**config.mk**
```make
export PLATFORM = asap7
export DESIGN_NAME = ysyx_23060236_mdu
export DESIGN_NICKNAME = d
export VERILOG_FILES = /design/src/rtl/ysyx_23060236_mdu.sv
export SDC_FILE = /design/constraint.sdc
export NUM_CORES = 1
export LEC_CHECK = 0
export BUFFER_PORTS_ARGS = -buffer_cell BUFx2_ASAP7_75t_R
export CAP_MARGIN = 30
export CORE_ASPECT_RATIO = 0.9
export CORE_MARGIN = 0.75
export CORE_UTILIZATION = 55
export CORNER = BC
export CTS_CLUSTER_SIZE = 16
export DETAILED_ROUTE_END_ITERATION = 8
export MAX_ROUTING_LAYER = M5
export PLACE_DENSITY = 0.75
export SLEW_MARGIN = 0
export SYNTH_ARGS = -nofsm -noshare
export SYNTH_HDL_FRONTEND = slang
export SYNTH_SLANG_ARGS = --single-unit
```
**constraint.sdc**
```tcl
# times in ps, capacitances in fF
create_clock -name clock -period 1390 [get_ports clock]
set_input_delay 139 -clock clock [delete_from_list [all_inputs] [get_ports clock]]
set_output_delay 139 -clock clock [all_outputs]
set_load 3 [all_outputs]
```
**src/rtl/ysyx_23060236_mdu.sv**
```systemverilog
// Iterative RV32/64 M-extension multiply/divide unit with a valid/ready handshake and flush.
// Define YSYX_23060236_MDU_FASTMUL_EN to replace the shift-add multiplier with a single-cycle product.
module ysyx_23060236_mdu #(
    parameter int XLEN  = 32,
    parameter int TAG_W = 4
) (
    input  logic             clock,
    input  logic             reset,
    input  logic             in_valid,
    output logic             in_ready,
    input  logic [2:0]       funct3,
    input  logic [XLEN-1:0]  src1,
    input  logic [XLEN-1:0]  src2,
    input  logic [TAG_W-1:0] rd_in,
    input  logic             flush,
    output logic             out_valid,
    input  logic             out_ready,
    output logic [XLEN-1:0]  result,
    output logic [TAG_W-1:0] rd_out
);

    localparam int CW = $clog2(XLEN + 1);

    typedef enum logic [1:0] {
        IDLE = 2'd0,
        BUSY = 2'd1,
        DONE = 2'd2
    } state_t;

    state_t          state_r;
    logic [2:0]      f3_r;
    logic [XLEN-1:0] hi_r;
    logic [XLEN-1:0] lo_r;
    logic [XLEN-1:0] opnd_r;
    logic            q_neg_r;
    logic            r_neg_r;
    logic            quick_r;
    logic [CW-1:0]   cnt_r;

    function automatic logic [XLEN-1:0] negate(input logic [XLEN-1:0] x, input logic en);
        return en ? (~x + XLEN'(1)) : x;
    endfunction

    logic            s1_signed_s;
    logic            s2_signed_s;
    logic            s1_neg_s;
    logic            s2_neg_s;
    logic [XLEN-1:0] mag1_s;
    logic [XLEN-1:0] mag2_s;
    logic            div_zero_s;
    logic            div_ovf_s;
    logic            quick_s;
    logic [XLEN-1:0] quick_res_s;

    // Operand signedness per op
    always_comb begin
        s1_signed_s = 1'b0;
        s2_signed_s = 1'b0;
        case (funct3)
            3'd0, 3'd1, 3'd4, 3'd6: begin
                s1_signed_s = 1'b1;
                s2_signed_s = 1'b1;
            end
            3'd2: begin
                s1_signed_s = 1'b1;
                s2_signed_s = 1'b0;
            end
            default: begin
                s1_signed_s = 1'b0;
                s2_signed_s = 1'b0;
            end
        endcase
    end

    assign s1_neg_s   = s1_signed_s & src1[XLEN-1];
    assign s2_neg_s   = s2_signed_s & src2[XLEN-1];
    assign mag1_s     = negate(src1, s1_neg_s);
    assign mag2_s     = negate(src2, s2_neg_s);
    assign div_zero_s = (src2 == {XLEN{1'b0}});
    assign div_ovf_s  = funct3[2] & ~funct3[0] & (src1 == {1'b1, {(XLEN-1){1'b0}}})
                        & (src2 == {XLEN{1'b1}});

`ifdef YSYX_23060236_MDU_FASTMUL_EN
    logic [2*XLEN-1:0] fast_prod_s;
    logic [2*XLEN-1:0] fast_sprod_s;
    assign fast_prod_s  = {{XLEN{1'b0}}, mag1_s} * {{XLEN{1'b0}}, mag2_s};
    assign fast_sprod_s = (s1_neg_s ^ s2_neg_s) ? (~fast_prod_s + (2*XLEN)'(1)) : fast_prod_s;
`endif

    // Results that bypass the iterative datapath (finish on the first BUSY edge)
    always_comb begin
        quick_s     = 1'b0;
        quick_res_s = {XLEN{1'b0}};
        if (funct3[2]) begin
            quick_s = div_zero_s | div_ovf_s;
            if (div_zero_s) begin
                quick_res_s = funct3[1] ? src1 : {XLEN{1'b1}};
            end else if (div_ovf_s) begin
                quick_res_s = funct3[1] ? {XLEN{1'b0}} : src1;
            end else begin
                quick_res_s = {XLEN{1'b0}};
            end
        end else begin
`ifdef YSYX_23060236_MDU_FASTMUL_EN
            quick_s     = 1'b1;
            quick_res_s = (funct3 == 3'd0) ? fast_sprod_s[XLEN-1:0] : fast_sprod_s[2*XLEN-1:XLEN];
`else
            quick_s     = 1'b0;
            quick_res_s = {XLEN{1'b0}};
`endif
        end
    end

    // One iteration of shift-add multiply and restoring divide; hi/lo hold product or rem/quotient
    logic [XLEN:0]     mul_sum_s;
    logic [XLEN-1:0]   mul_hi_n_s;
    logic [XLEN-1:0]   mul_lo_n_s;
    logic [XLEN:0]     div_shift_s;
    logic [XLEN:0]     div_diff_s;
    logic              div_ge_s;
    logic [XLEN-1:0]   div_hi_n_s;
    logic [XLEN-1:0]   div_lo_n_s;
    logic [2*XLEN-1:0] prod_s;
    logic [2*XLEN-1:0] sprod_s;
    logic [XLEN-1:0]   iter_res_s;

    assign mul_sum_s   = {1'b0, hi_r} + (lo_r[0] ? {1'b0, opnd_r} : {(XLEN+1){1'b0}});
    assign mul_hi_n_s  = mul_sum_s[XLEN:1];
    assign mul_lo_n_s  = {mul_sum_s[0], lo_r[XLEN-1:1]};
    assign div_shift_s = {hi_r, lo_r[XLEN-1]};
    assign div_diff_s  = div_shift_s - {1'b0, opnd_r};
    assign div_ge_s    = ~div_diff_s[XLEN];
    assign div_hi_n_s  = div_ge_s ? div_diff_s[XLEN-1:0] : div_shift_s[XLEN-1:0];
    assign div_lo_n_s  = {lo_r[XLEN-2:0], div_ge_s};
    assign prod_s      = {mul_hi_n_s, mul_lo_n_s};
    assign sprod_s     = q_neg_r ? (~prod_s + (2*XLEN)'(1)) : prod_s;

    // Final sign fix-up and half selection on the last iteration
    always_comb begin
        iter_res_s = {XLEN{1'b0}};
        if (f3_r[2]) begin
            iter_res_s = f3_r[1] ? negate(div_hi_n_s, r_neg_r) : negate(div_lo_n_s, q_neg_r);
        end else begin
            iter_res_s = (f3_r == 3'd0) ? sprod_s[XLEN-1:0] : sprod_s[2*XLEN-1:XLEN];
        end
    end

    assign in_ready = (state_r == IDLE);

    // Control FSM and datapath registers
    always_ff @(posedge clock) begin
        if (!reset) begin
            state_r   <= IDLE;
            out_valid <= 1'b0;
            result    <= {XLEN{1'b0}};
            rd_out    <= {TAG_W{1'b0}};
            cnt_r     <= {CW{1'b0}};
            f3_r      <= 3'd0;
            hi_r      <= {XLEN{1'b0}};
            lo_r      <= {XLEN{1'b0}};
            opnd_r    <= {XLEN{1'b0}};
            q_neg_r   <= 1'b0;
            r_neg_r   <= 1'b0;
            quick_r   <= 1'b0;
        end else if (flush) begin
            state_r   <= IDLE;
            out_valid <= 1'b0;
            cnt_r     <= {CW{1'b0}};
        end else begin
            case (state_r)
                IDLE: begin
                    if (in_valid) begin
                        state_r <= BUSY;
                        f3_r    <= funct3;
                        rd_out  <= rd_in;
                        cnt_r   <= {CW{1'b0}};
                        q_neg_r <= s1_neg_s ^ s2_neg_s;
                        r_neg_r <= s1_neg_s;
                        quick_r <= quick_s;
                        hi_r    <= quick_s ? quick_res_s : {XLEN{1'b0}};
                        lo_r    <= funct3[2] ? mag1_s : mag2_s;
                        opnd_r  <= funct3[2] ? mag2_s : mag1_s;
                    end else begin
                        state_r <= IDLE;
                    end
                end
                BUSY: begin
                    if (quick_r) begin
                        result    <= hi_r;
                        out_valid <= 1'b1;
                        state_r   <= DONE;
                    end else begin
                        hi_r <= f3_r[2] ? div_hi_n_s : mul_hi_n_s;
                        lo_r <= f3_r[2] ? div_lo_n_s : mul_lo_n_s;
                        if (cnt_r == CW'(XLEN - 1)) begin
                            result    <= iter_res_s;
                            out_valid <= 1'b1;
                            state_r   <= DONE;
                        end else begin
                            cnt_r <= cnt_r + CW'(1);
                        end
                    end
                end
                DONE: begin
                    if (out_ready) begin
                        out_valid <= 1'b0;
                        state_r   <= IDLE;
                    end else begin
                        state_r <= DONE;
                    end
                end
                default: begin
                    state_r   <= IDLE;
                    out_valid <= 1'b0;
                end
            endcase
        end
    end

endmodule

```
Yosys cells after proc, flatten, opt, wreduce, memory -nomap -nowiden
Cells that the tools add are included.
Word-level totals
  word-level logic and storage cells: 109
  register bits after elaboration: 147
Cells by class
  equality and inequality tests: 14
  bitwise gates (word level): 17
  add/subtract/negate cells: 8
  multiplexer cells: 44
  reductions and logical operators: 14
Operator list (count)
  $mux W32: 25
  $add A32 B1 Y32 const B: 4
  $not A32 Y32: 4
  $pmux W32 S2: 2
  $add A64 B1 Y64 const B: 1
  $eq A32 B32 Y1 const B: 2
  $mux W64: 1
  $not A64 Y64: 1
  $add A32 B32 Y33: 1
  $sub A33 B32 Y33: 1
  $logic_not A32 Y1: 1
  $mux W6: 3
  $pmux W6 S2: 1
  $reduce_and A3 Y1: 3
  $ne A2 B2 Y1 const B: 4
  $reduce_and A4 Y1: 2
  $mux W1: 7
  $add A6 B1 Y6 const B: 1
  $eq A3 B3 Y1 const B: 2
  $eq A6 B5 Y1 const B: 1
  $logic_not A3 Y1: 2
  $mux W2: 3
  $pmux W2 S3: 1
  $and A1 B1 Y1: 5
  14 further kinds: 19

Depth between registers and ports, before layout
Gate-level depths: netlist (run 1).
  word-level depth: 10
  depth in mapped cells: 22

Least setup slack after synthesis (run 1)
OpenSTA, ideal clock, no wires.
  kind: reg2reg
  start: register lo_r[0]
  end: register result[27]
  path slack: 804.6 ps
  stages on the path, launching flop included: 23
  library setup time: 15.4 ps
  arrival time: 570.0 ps
  data required time: 1374.6 ps
  period minus slack after synthesis: 585.4 ps
  path through: DFFHQNx1 -> BUFx2 -> BUFx2 -> BUFx2 -> BUFx2 -> BUFx2 -> NOR2x1 -> FAx1 -> NOR2x1 -> AO222x2 -> OA211x2 -> BUFx2 -> AO21x1 -> AO22x1 -> XNOR2x2 -> AND5x1 -> AND3x1 -> AND4x1 -> AND5x1 -> OA21x2 -> OA31x2 -> OA21x2 -> AO32x1
On the way
  longest elaborated chain between the ends: 9
  elaborated cells on any way between the ends: 13
RTL lines
  from (decl): line 33  | logic [XLEN-1:0] lo_r;
  from (signal assigned): line 160  | lo_r <= {XLEN{1'b0}};
  from (signal assigned): line 181  | lo_r <= funct3[2] ? mag1_s : mag2_s;
  from (signal assigned): line 194  | lo_r <= f3_r[2] ? div_lo_n_s : mul_lo_n_s;
  $mux W32: line 127  | assign mul_sum_s = {1'b0, hi_r} + (lo_r[0] ? {1'b0, opnd_r} : {(XLEN+1){1'b0}});
  $add A32 B32 Y33: line 127
  $not A64 Y64: line 136  | assign sprod_s = q_neg_r ? (~prod_s + (2*XLEN)'(1)) : prod_s;
  $add A64 B1 Y64: line 136
  $mux W64: line 136
  $mux W32: line 144  | iter_res_s = (f3_r == 3'd0) ? sprod_s[XLEN-1:0] : sprod_s[2*XLEN-1:XLEN];
  $mux W32 *: line 141  | if (f3_r[2]) begin
  $mux W32 *: line 195  | if (cnt_r == CW'(XLEN - 1)) begin
  $mux W32 *: line 188  | if (quick_r) begin
  to (signal assigned): line 155  | result <= {XLEN{1'b0}};
  to (signal assigned): line 189  | result <= hi_r;
  to (signal assigned): line 196  | result <= iter_res_s;
  to (decl): line 18  | output logic [XLEN-1:0] result,
Every way passes the cells marked *; elsewhere a longest branch is shown, timed or not. The select of a mux whose other input is x is not followed.
A chain may end at the register's enable or synchronous reset.

Final worst setup path (run 1)
  start: input src2[0]
  end: register hi_r[23]
On the way
  longest elaborated chain between the ends: 8
  elaborated cells on any way between the ends: 11
RTL lines
  from (decl): line 13  | input logic [XLEN-1:0] src2,
  $eq A32 B32 Y1: line 81  | & (src2 == {XLEN{1'b1}});
  $and A1 B1 Y1: line 81
  $mux W32: line 98  | end else if (div_ovf_s) begin
  $mux W32: line 96  | if (div_zero_s) begin
  $mux W32: line 94  | if (funct3[2]) begin
  $mux W32 *: line 180  | hi_r <= quick_s ? quick_res_s : {XLEN{1'b0}};
  $mux W32 *: line 172  | if (in_valid) begin
  $pmux W32 S2 *: line 170  | case (state_r)
  to (signal assigned): line 159  | hi_r <= {XLEN{1'b0}};
  to (signal assigned): line 180
  to (signal assigned): line 193  | hi_r <= f3_r[2] ? div_hi_n_s : mul_hi_n_s;
  to (decl): line 32  | logic [XLEN-1:0] hi_r;
Marked as above.

==> results of run 1 <==
[report_power, final]
part / switching, mW / internal, mW
clock network: 0.0887 / 0.151
registers: 0.0287 / 0.173
logic: 0.283 / 0.263
total: 0.400 / 0.588
[final timing paths]
check,start,end,slack [ps],depth (start not counted)
max,src2[0],hi_r[23],796,14
min,result[0],result[0],42,1
max reg2reg,lo_r[31],result[30],799,15
min reg2reg,result[0],result[0],42,1
[sequential cells by signal, summed over array words and instances (netlist names)]
register   flops
f3_r           3
cnt_r          6
state_r        2
opnd_r        32
q_neg_r        1
out_valid      1
result        32
hi_r          32
r_neg_r        1
quick_r        1
lo_r          32
rd_out         4
[logic make-up after synthesis]
| logic type | count (synthesis) | share of synthesized area (%) |
|---|---|---|
| AND/OR/NAND/NOR | 1001 | 28.8 |
| AO/OA/AOI/OAI | 942 | 35.2 |
| buffers and inverters | 395 | 7.66 |
| XOR/XNOR | 280 | 14.1 |
| flip-flops | 147 | 13.4 |
| adder cells (fa/ha/maj) | 21 | 0.909 |
[per-layer routing]
layer,vias up,GRT usage [%],routed length [microns],part of all wire [%]
M7,-,-,0,0
M6,0,-,0,0
M5,0,3.40,296,2.9
M4,282,5.44,1630,16
M3,2927,36.0,4780,48
M2,15298,41.3,3350,33
M1,9923,-,-,-
[final cells by class]
| type | count | area (sq um) | share of cell area, % |
|---|---|---|---|
| tap | 211 | 6.15 | 1.88 |
| clock inverter | 11 | 2.04 | 0.622 |
| timing repair buffer | 136 | 11.5 | 3.50 |
| sequential | 147 | 42.9 | 13.1 |
| inverter | 153 | 6.71 | 2.05 |
| clock buffer | 21 | 6.85 | 2.09 |
| multi-input combinational | 2244 | 252 | 76.8 |
[critical path, delay by kind of cell]
family                 cells  cell delay [ps]
AND/OR/NAND/NOR           11              421
AO/OA/AOI/OAI              2               41
buffers and inverters      1               17
[placed cells by master, fill, tap and decap left out, types with 24 or more instances in the layout]
master	count
XOR2x2_ASAP7_75t_R	53
AND4x1_ASAP7_75t_R	67
AO32x1_ASAP7_75t_R	46
BUFx2_ASAP7_75t_R	113
NAND2x1_ASAP7_75t_R	207
NOR2x1_ASAP7_75t_R	93
DFFHQNx1_ASAP7_75t_R	144
OA211x2_ASAP7_75t_R	241
OAI21x1_ASAP7_75t_R	49
XNOR2x2_ASAP7_75t_R	227
AOI21x1_ASAP7_75t_R	36
OR2x2_ASAP7_75t_R	83
AO221x1_ASAP7_75t_R	44
OA21x2_ASAP7_75t_R	159
AND3x1_ASAP7_75t_R	130
AND2x2_ASAP7_75t_R	204
AND5x1_ASAP7_75t_R	32
AOI211x1_ASAP7_75t_R	45
AO31x2_ASAP7_75t_R	24
AO21x1_ASAP7_75t_R	218
INVx1_ASAP7_75t_R	152
OR3x1_ASAP7_75t_R	132
[stage by stage]
| stage | setup slack [ps] | cells | hold WS, ps |
|---|---|---|---|
| after floorplan | 805 | 2786 | 39.0 |
| after global placement | 755 | 2885 | 40.8 |
| after detailed placement | 751 | 2887 | 40.8 |
| after CTS | 815 | 2919 | 41.6 |
| after global routing | 793 | 2923 | 43.6 |
| final | 796 | 2923 | 41.6 |
==> summary.txt, run 1 <==
Finish
  • Fraction of final layout cells with drive strength greater than 1: 44.7%
  • Post-synthesis to final-layout area growth: 2.77%
  • Nets: 2777
  • Filler instances: 3101
  • Finished layout cell area: 328 sq um
  • Post-layout utilization of the core: 57.0%
  • Antenna diodes: 0

Critical path
  • Crit path capture type: flip-flop
  • Ordered list of cells on the worst path: BUFx2 -> OR4x1 -> OR3x1 -> OR4x1 -> OR4x1 -> OR3x1 -> OR4x1 -> OR3x2 -> OR4x1 -> OR4x1 -> NOR2x1 -> OR2x2 -> AO221x1 -> OA211x2
  • Type of the setup path with the least slack: input port to flip-flop
  • Maximum fanout along the worst path: 31
  • Library cell contributing the largest single delay on the critical path: NOR2x1_ASAP7_75t_R
  • Required time of the critical path: 1436 ps
  • Startpoint types: input port
  • Most prevalent standard cell on the critical path: OR4x1_ASAP7_75t_R
  • Arrival time of data at the critical path endpoint: 640 ps
  • Largest stage delay on the critical path: 70 ps

CTS
  • Number of buffers on the longest clock path: 2
  • Insertion delay to the later sink of the worst-skew pair: 68 ps
  • Clock-pin transition on the worst setup and hold timing paths: 13 ps
  • Clk sinks: 147
  • Clock root buffer: BUFx8_ASAP7_75t_R
  • TritonCTS clock tree: done
  • Count of hold-fix buffers inserted at cts: 0
  • Resize count post-CTS: 0
  • CTS buffer count: 17
  • H-tree Lvls: 4
  • Count of buffers added by post-CTS timing repair for setup: 0

STA
  • Summed negative setup slack over all endpoints: 0 ps
  • Actual slew at the worst max-slew pin: 222 ps
  • Final hold violation count: 0
  • Count of final setup violators: 0
  • Clock skew: 12.5 ps
  • Peak clock frequency supported by timing: 1.68 GHz
  • Tcrit/Tclk final: 42.7%
  • Relative slew slack: 30.7%
  • Minimum clock period after layout: 594 ps
  • Unrepaired setup endpoints after global routing: no
  • Final-report max-slew violation count: 0

Route
  • Initial DRC Count: 989
  • Average vias per placed instance: 9.73
  • Number of routed nets with antenna violations: 0
  • Average wire length per cell after detail routing: 3.44 microns
  • First-pass detailed-route iteration total: 5
  • Remaining DRCs: 0
  • Total number of vias: 28430
  • Total wire length after detailed routing: 10100 microns

Logic synthesis
  • Fraction of the yosys area taken by sequential cells: 13.4%
  • Fraction of synthesized cell area taken by the top area cell type: 13.4%
  • Post-synth top area cell: DFFHQNx1_ASAP7_75t_R
  • Number of distinct library cells after synthesis: 43
  • Leading post-synthesis cells by cell area: DFFHQNx1_ASAP7_75t_R, XNOR2x2_ASAP7_75t_R, OA211x2_ASAP7_75t_R
  • Synth Area per Inst: 0.115 sq um
  • Net count after synthesis: 2864
  • Ranking of synthesized cells by instance count: OA211x2_ASAP7_75t_R, BUFx2_ASAP7_75t_R, XNOR2x2_ASAP7_75t_R
  • Number of flip-flops and latches in the synthesized netlist: 147
  • Post-Syn Area: 319 sq um
  • Cell count after synthesis: 2786
  • Main flop type after synthesis: DFFHQNx1_ASAP7_75t_R
  • Async set or reset register ratio after synthesis: 0%
  • Yosys warning total: 1
  • Leading cell type by number of instances after synthesis: OA211x2_ASAP7_75t_R

Die
  • Starting Density: 55.4%
  • Core area: 576 sq um
  • Die Area: 655 sq um
  • Overall die width: 26.9 microns
  • Row count: 84
  • Boundary Pins: 114
  • Chip height: 24.4 microns

Worst hold path
  • Hold WC Path Type: flip-flop to flip-flop

Global routing
  • Pin count of the biggest net entering global routing: 75
  • Global route overflow: 0
  • Number of global-route vias before repair: 23568
  • Global-route wire length before repair: 14400 microns
  • Global Route Usage Sum: 23.2%

Placement
  • Post-detail-place hpwl: 7810 microns
  • Number of I/O port buffers: 113
  • RD Place Congestion: 0.750
  • Post-placement cell area: 318 sq um

Pwr
  • Leakage Power: 234 nW
  • Overall power consumption: 988 uW
  • Power per unit of standard cell area: 3010 mW/mm^2
  • Max rail drop VDD: 1.71 mV

Run
  • Maximum capacitance violations: 0

Status
  • Outcome: finished clean
(Power assumes the default switching activity.)
==> inputs of run 2 (changes only) <==
clock period = 560 ps   (was 1390 ps; I/O delays follow)
==> summary.txt, run 2 (synthesized netlist as in run 1, its figures left out) <==
Status
  • Outcome: finished clean (unchanged)

Route
  • Number of routed nets with antenna violations: 0 (unchanged)
  • Total wire length after detailed routing: 9990 microns (was 10100 microns)
  • First-pass detailed-route iteration total: 5 (unchanged)
  • Average wire length per cell after detail routing: 3.37 microns (was 3.44 microns)
  • Total number of vias: 28368 (was 28430)
  • Remaining DRCs: 0 (unchanged)
  • Initial DRC Count: 919 (was 989)
  • Average vias per placed instance: 9.56 (was 9.73)

Critical path
  • Origin of the critical flop-to-flop path: lo_r[0] (was lo_r[31])
  • Endpoint of the worst-slack reg-to-reg timing path: result[30] (unchanged)
  • Required time of the critical path: 616 ps (was 1436 ps)
  • Maximum fanout along the worst path: 59 (was 31)
  • Total buffers and inverters traversed by the critical path: 2 (was 1)
  • Ordered list of cells on the worst path: BUFx6f -> BUFx3 -> NOR2x1 -> XNOR2x2 -> AO32x1 -> AO32x1 -> OR3x1 -> OA211x2 -> NAND2x1 -> AND4x1 -> AND4x1 -> AO21x1 -> XOR2x2 -> AOI21x1 -> OA33x2 -> OA211x2 (was BUFx2 -> OR4x1 -> OR3x1 -> OR4x1 -> OR4x1 -> OR3x1 -> OR4x1 -> OR3x2 -> OR4x1 -> OR4x1 -> NOR2x1 -> OR2x2 -> AO221x1 -> OA211x2)
  • Start point of the critical path: lo_r[0] (was src2[0])
  • Count of cell instances traversed by the critical path: 16 (was 14)
  • Library cell contributing the largest single delay on the critical path: BUFx3_ASAP7_75t_R (was NOR2x1_ASAP7_75t_R)
  • Arrival time of data at the critical path endpoint: 598 ps (was 640 ps)
  • Worst reg2reg path depth: 16 (was 15)
  • Reg2reg setup slack: 19 ps (was 799 ps)
  • Startpoint types: flip-flop (was input port)
  • Largest stage delay on the critical path: 55 ps (was 70 ps)
  • Gate family responsible for the most delay along the worst path: compound AO/OA/AOI/OAI gates (was simple AND/OR/NAND/NOR gates)
  • Type of the setup path with the least slack: flip-flop to flip-flop (was input port to flip-flop)
  • Crit path capture type: flip-flop (unchanged)
  • End of the critical path: result[30] (was hi_r[23])

STA
  • Actual slew at the worst max-slew pin: 237 ps (was 222 ps)
  • Peak clock frequency supported by timing: 1.85 GHz
  • Relative slew slack: 25.8% (was 30.7%)
  • Final-report max-slew violation count: 0 (unchanged)
  • Final hold violation count: 0 (unchanged)
  • Minimum clock period after layout: 541 ps
  • Tcrit/Tclk final: 96.7%
  • Unrepaired setup endpoints after global routing: no (unchanged)
  • Count of final setup violators: 0 (unchanged)
  • Clock skew: 11.0 ps (was 12.5 ps)
  • Summed negative setup slack over all endpoints: 0 ps (unchanged)

Pwr
  • Leakage Power: 237 nW (was 234 nW)
  • Max rail drop VDD: 4.54 mV (was 1.71 mV)
  • Overall power consumption: 2.45 mW (was 988 uW)
  • Power per unit of standard cell area: 7410 mW/mm^2 (was 3010 mW/mm^2)

Die
  • Starting Density: 55.4% (unchanged)
  • Die Area: 655 sq um (unchanged)
  • Core area: 576 sq um (unchanged)
  • Boundary Pins: 114 (unchanged)
  • Overall die width: 26.9 microns (unchanged)
  • Chip height: 24.4 microns (unchanged)
  • Row count: 84 (unchanged)

Global routing
  • Global route overflow: 0 (unchanged)
  • Pin count of the biggest net entering global routing: 122 (was 75)
  • Global Route Usage Sum: 23.0% (was 23.2%)
  • Global-route wire length before repair: 14200 microns (was 14400 microns)
  • Number of global-route vias before repair: 23484 (was 23568)

Finish
  • Filler instances: 3008 (was 3101)
  • Antenna diodes: 0 (unchanged)
  • Final Instance Count excl. Fillers: 2968 (was 2923)
  • Finished layout cell area: 330 sq um (was 328 sq um)
  • Nets: 2824 (was 2777)
  • Area occupied by registers: 42.9 sq um (unchanged)
  • Area of the multi-input gates: 252 sq um (about the same)
  • Commonest cells after routing, fill and taps aside: OA211x2_ASAP7_75t_R, XNOR2x2_ASAP7_75t_R, AO21x1_ASAP7_75t_R (unchanged)
  • Commonest non-fill, non-tap cell in the layout: OA211x2_ASAP7_75t_R (unchanged)
  • Fraction of final layout cells with drive strength greater than 1: 45.7% (was 44.7%)
  • Post-layout utilization of the core: 57.4% (was 57.0%)
  • Post-synthesis to final-layout area growth: 3.55% (was 2.77%)

Placement
  • Number of I/O port buffers: 113 (unchanged)
  • Post-detail-place hpwl: 7910 microns (was 7810 microns)
  • Cell count after placement: 2938 (was 2887)
  • Post-placement cell area: 323 sq um (was 318 sq um)
  • RD Place Congestion: 0.761 (was 0.750)

CTS
  • Clock-pin transition on the worst setup and hold timing paths: 11 ps (was 13 ps)
  • Clk sinks: 147 (unchanged)
  • Number of buffers on the longest clock path: 2 (unchanged)
  • CTS buffer count: 17 (unchanged)
  • Count of hold-fix buffers inserted at cts: 0 (unchanged)
  • Count of buffers added by post-CTS timing repair for setup: 0 (unchanged)
  • Insertion delay to the later sink of the worst-skew pair: 66 ps (was 68 ps)
  • Clock root buffer: BUFx8_ASAP7_75t_R (unchanged)
  • TritonCTS clock tree: done (unchanged)
  • H-tree Lvls: 4 (unchanged)
  • Resize count post-CTS: 0 (unchanged)

Run
  • Maximum capacitance violations: 0 (unchanged)

Worst hold path
  • Hold WC Path Type: input port to flip-flop (was flip-flop to flip-flop)
==> run 2: layer usage <==
metal	global-route usage, %	vias to the layer above	wire, microns
M1	-	10015	-
M2	39.2	15230	3200
M6	-	0	0
M3	35.8	2871	4770
M4	8.19	252	1820
M5	2.43	0	206
M7	-	-	0
==> run 2: metrics by stage <==
step / hold slack [ps] / setup WS [ps]
global route: 8.66 / 26.1
detailed placement: 41.0 / 37.5
CTS: 2.34 / 45.7
floorplan: 39.0 / 2.24
finish: 10.9 / 18.5
global placement: 40.9 / 42.4
==> run 2: area by class of cell <==
| cell class | count | area share (%) |
|---|---|---|
| multi-input combinational | 2244 | 76.2 |
| timing repair buffer | 183 | 4.56 |
| clock buffer | 22 | 2.14 |
| sequential | 147 | 13.0 |
| inverter | 153 | 2.03 |
| clock inverter | 8 | 0.212 |
| tap | 211 | 1.86 |
==> run 2: where the power goes <==
part	total [mW]	switching [mW]	leakage [nW]	internal (mW)
clock network	0.582	0.203	7.72	0.378
registers	0.487	0.0566	24.1	0.430
logic	1.38	0.710	205	0.669
==> run 2: worst min-delay path by stage <==
stage              start        end  slack (ps)  cells after the start
3_3_place_gp   result[0]  result[0]          41                      1
6_report        rd_in[2]  rd_out[2]          11                      2
3_5_place_dp   result[0]  result[0]          41                      1
5_1_grt         rd_in[2]  rd_out[2]           9                      2
4_1_cts         rd_in[1]  rd_out[1]           2                      2
2_1_floorplan  result[0]  result[0]          39                      1
==> inputs of run 3 (changes only) <==
clock period = 618 ps   (was 560 ps; I/O delays follow)
==> summary.txt, run 3 (synthesized netlist as in run 1, its figures left out) <==
Status
  • Outcome: finished with violations (was finished clean)
  • Failing checks: max-slew violations

STA
  • Minimum clock period after layout: 557 ps (was 541 ps)
  • Relative slew slack: -4.81% (was 25.8%)
  • Peak clock frequency supported by timing: 1.80 GHz (was 1.85 GHz)
  • Final-report max-slew violation count: 20 (was 0)
  • Clock skew: 7.37 ps (was 11.0 ps)
  • Summed negative setup slack over all endpoints: 0 ps (unchanged)
  • Tcrit/Tclk final: 90.1% (was 96.7%)
  • Actual slew at the worst max-slew pin: 335 ps (was 237 ps)
  • Worst hold slack after final layout: 17.0 ps (was 10.9 ps)
  • Final hold violation count: 0 (unchanged)
  • Count of final setup violators: 0 (unchanged)
  • Unrepaired setup endpoints after global routing: no (unchanged)
  • Setup slack after layout: 61.3 ps (was 18.5 ps)

Critical path
  • Total buffers and inverters traversed by the critical path: 1 (was 2)
  • Startpoint types: flip-flop (unchanged)
  • Largest stage delay on the critical path: 63 ps (was 55 ps)
  • Endpoint of the worst-slack reg-to-reg timing path: result[30] (unchanged)
  • Arrival time of data at the critical path endpoint: 614 ps (was 598 ps)
  • Origin of the critical flop-to-flop path: hi_r[18] (was lo_r[0])
  • Crit path capture type: flip-flop (unchanged)
  • Reg2reg setup slack: 61 ps (was 19 ps)
  • Library cell contributing the largest single delay on the critical path: DFFHQNx1_ASAP7_75t_R (was BUFx3_ASAP7_75t_R)
  • Required time of the critical path: 675 ps (was 616 ps)
  • Type of the setup path with the least slack: flip-flop to flip-flop (unchanged)
  • Most prevalent standard cell on the critical path: AOI211x1_ASAP7_75t_R
  • Maximum fanout along the worst path: 18 (was 59)
  • Gate family responsible for the most delay along the worst path: compound AO/OA/AOI/OAI gates (unchanged)
  • Ordered list of cells on the worst path: INVx1 -> AO22x1 -> AO32x1 -> AO21x1 -> AOI211x1 -> OA21x2 -> XNOR2x2 -> AO221x1 -> AND3x1 -> AND5x1 -> AO31x2 -> AOI211x1 -> OA33x2 -> OA211x2 (was BUFx6f -> BUFx3 -> NOR2x1 -> XNOR2x2 -> AO32x1 -> AO32x1 -> OR3x1 -> OA211x2 -> NAND2x1 -> AND4x1 -> AND4x1 -> AO21x1 -> XOR2x2 -> AOI21x1 -> OA33x2 -> OA211x2)
  • Worst reg2reg path depth: 14 (was 16)
  • Start point of the critical path: hi_r[18] (was lo_r[0])

Placement
  • Setup slack after placement: 74.3 ps (was 37.5 ps)
  • Number of I/O port buffers: 113 (unchanged)
  • Post-detail-place hpwl: 7980 microns (was 7910 microns)
  • RD Place Congestion: 0.779 (was 0.761)

Route
  • Average vias per placed instance: 9.69 (was 9.56)
  • Initial DRC Count: 1072 (was 919)
  • Total wire length after detailed routing: 10200 microns (was 9990 microns)
  • Average wire length per cell after detail routing: 3.45 microns (was 3.37 microns)
  • Remaining DRCs: 0 (unchanged)
  • Total number of vias: 28542 (was 28368)
  • Number of routed nets with antenna violations: 0 (unchanged)
  • First-pass detailed-route iteration total: 5 (unchanged)

Pwr
  • Overall power consumption: 2.20 mW (was 2.45 mW)
  • Power per unit of standard cell area: 6690 mW/mm^2 (was 7410 mW/mm^2)
  • Leakage Power: 235 nW (was 237 nW)
  • Max rail drop VDD: 3.40 mV (was 4.54 mV)

Die
  • Core area: 576 sq um (unchanged)
  • Boundary Pins: 114 (unchanged)
  • Starting Density: 55.4% (unchanged)
  • Overall die width: 26.9 microns (unchanged)
  • Row count: 84 (unchanged)
  • Die Area: 655 sq um (unchanged)
  • Chip height: 24.4 microns (unchanged)

CTS
  • Number of buffers on the longest clock path: 2 (unchanged)
  • CTS buffer count: 17 (unchanged)
  • Insertion delay to the later sink of the worst-skew pair: 65 ps (was 66 ps)
  • Clock root buffer: BUFx8_ASAP7_75t_R (unchanged)
  • Clk sinks: 147 (unchanged)
  • Resize count post-CTS: 0 (unchanged)
  • TritonCTS clock tree: done (unchanged)
  • Count of hold-fix buffers inserted at cts: 0 (unchanged)
  • H-tree Lvls: 4 (unchanged)
  • Count of buffers added by post-CTS timing repair for setup: 0 (unchanged)
  • Clock-pin transition on the worst setup and hold timing paths: 14 ps (was 11 ps)

Run
  • Maximum capacitance violations: 0 (unchanged)

Global routing
  • M3 Use GR: 36.2% (was 35.8%)
  • Global-route wire length before repair: 14500 microns (was 14200 microns)
  • GR M4 Demand/Resource: 8.31% (was 8.19%)
  • Number of global-route vias before repair: 23621 (was 23484)
  • Global route overflow: 0 (unchanged)
  • Global Route Usage Sum: 23.4% (was 23.0%)
  • Most crowded layer after global routing: M2 (unchanged)
  • Global Route M2 Usage: 40.4% (was 39.2%)
  • Pin count of the biggest net entering global routing: 104 (was 122)

Finish
  • Commonest non-fill, non-tap cell in the layout: OA211x2_ASAP7_75t_R (unchanged)
  • Post-layout utilization of the core: 57.2% (was 57.4%)
  • Post-synthesis to final-layout area growth: 3.17% (was 3.55%)
  • Area occupied by registers: 42.9 sq um (unchanged)
  • Filler instances: 2940 (was 3008)
  • Nets: 2798 (was 2824)
  • Commonest cells after routing, fill and taps aside: OA211x2_ASAP7_75t_R, XNOR2x2_ASAP7_75t_R, AO21x1_ASAP7_75t_R (unchanged)
  • Fraction of final layout cells with drive strength greater than 1: 45.2% (was 45.7%)
  • Area of the multi-input gates: 252 sq um (about the same)
  • Antenna diodes: 0 (unchanged)

Worst hold path
  • Hold WC Path Type: input port to flip-flop (unchanged)
  • Hold-critical path endpoint: rd_out[1] (was rd_out[2])
  • Critical hold path startpoint: rd_in[1] (was rd_in[2])
  • Worst hold path stage count: 2 (unchanged)
run 3: cell types whose count changed in the layout (fill, tap and decap cells not counted), sizes merged:
| cell | previous run | this run |
|---|---|---|
| CKINVDC | 0 | 4 |
| INV | 161 | 160 |
| BUF | 205 | 178 |
run 3: through the flow:
step           instance area [sq um]  std cells
6_report                         329       2944
5_1_grt                          329       2944
4_1_cts                          329       2942
3_5_place_dp                     320       2910
3_3_place_gp                     319       2907
2_1_floorplan                    319       2786
run 3: worst max-delay path by stage:
stage	slack [ps]	end	cells past startpoint
final	61	result[30]	14
after detailed placement	74	result[29]	15
after global placement	79	result[29]	15
after global routing	58	result[30]	14
after floorplan	33	result[27]	22
after CTS	76	result[29]	15
run 3: layout make-up:
cell class / instances / area share (%)
flip-flops and latches: 147 / 13.0
multi-input cells: 2244 / 76.5
inverters: 153 / 2.04
well taps: 211 / 1.87
clock inverters: 11 / 0.629
repair buffers: 157 / 3.96
clock buffers: 21 / 1.98
run 3: report_power, final:
part	total (mW)	switching, mW	internal, mW
Combinational	1.23	0.637	0.595
Sequential	0.448	0.0582	0.390
Clock	0.523	0.203	0.321
Total	2.20	0.898	1.31
run 3: worst register-to-register path, stage delays in order, from the launching register on:
cell	delay, ps
DFFHQNx1_ASAP7_75t_R	63
INVx1_ASAP7_75t_R	49
AO22x1_ASAP7_75t_R	38
AO32x1_ASAP7_75t_R	25
AO21x1_ASAP7_75t_R	28
AOI211x1_ASAP7_75t_R	35
OA21x2_ASAP7_75t_R	45
XNOR2x2_ASAP7_75t_R	50
AO221x1_ASAP7_75t_R	38
AND3x1_ASAP7_75t_R	40
AND5x1_ASAP7_75t_R	45
AO31x2_ASAP7_75t_R	25
AOI211x1_ASAP7_75t_R	14
OA33x2_ASAP7_75t_R	31
OA211x2_ASAP7_75t_R	27
run 3: layer usage:
layer  routed length, microns  vias to the layer above
M7                          0                        -
M6                          0                        0
M5                        194                        0
M4                       1910                      254
M3                       4810                     3024
M2                       3250                    15299
M1                          -                     9965
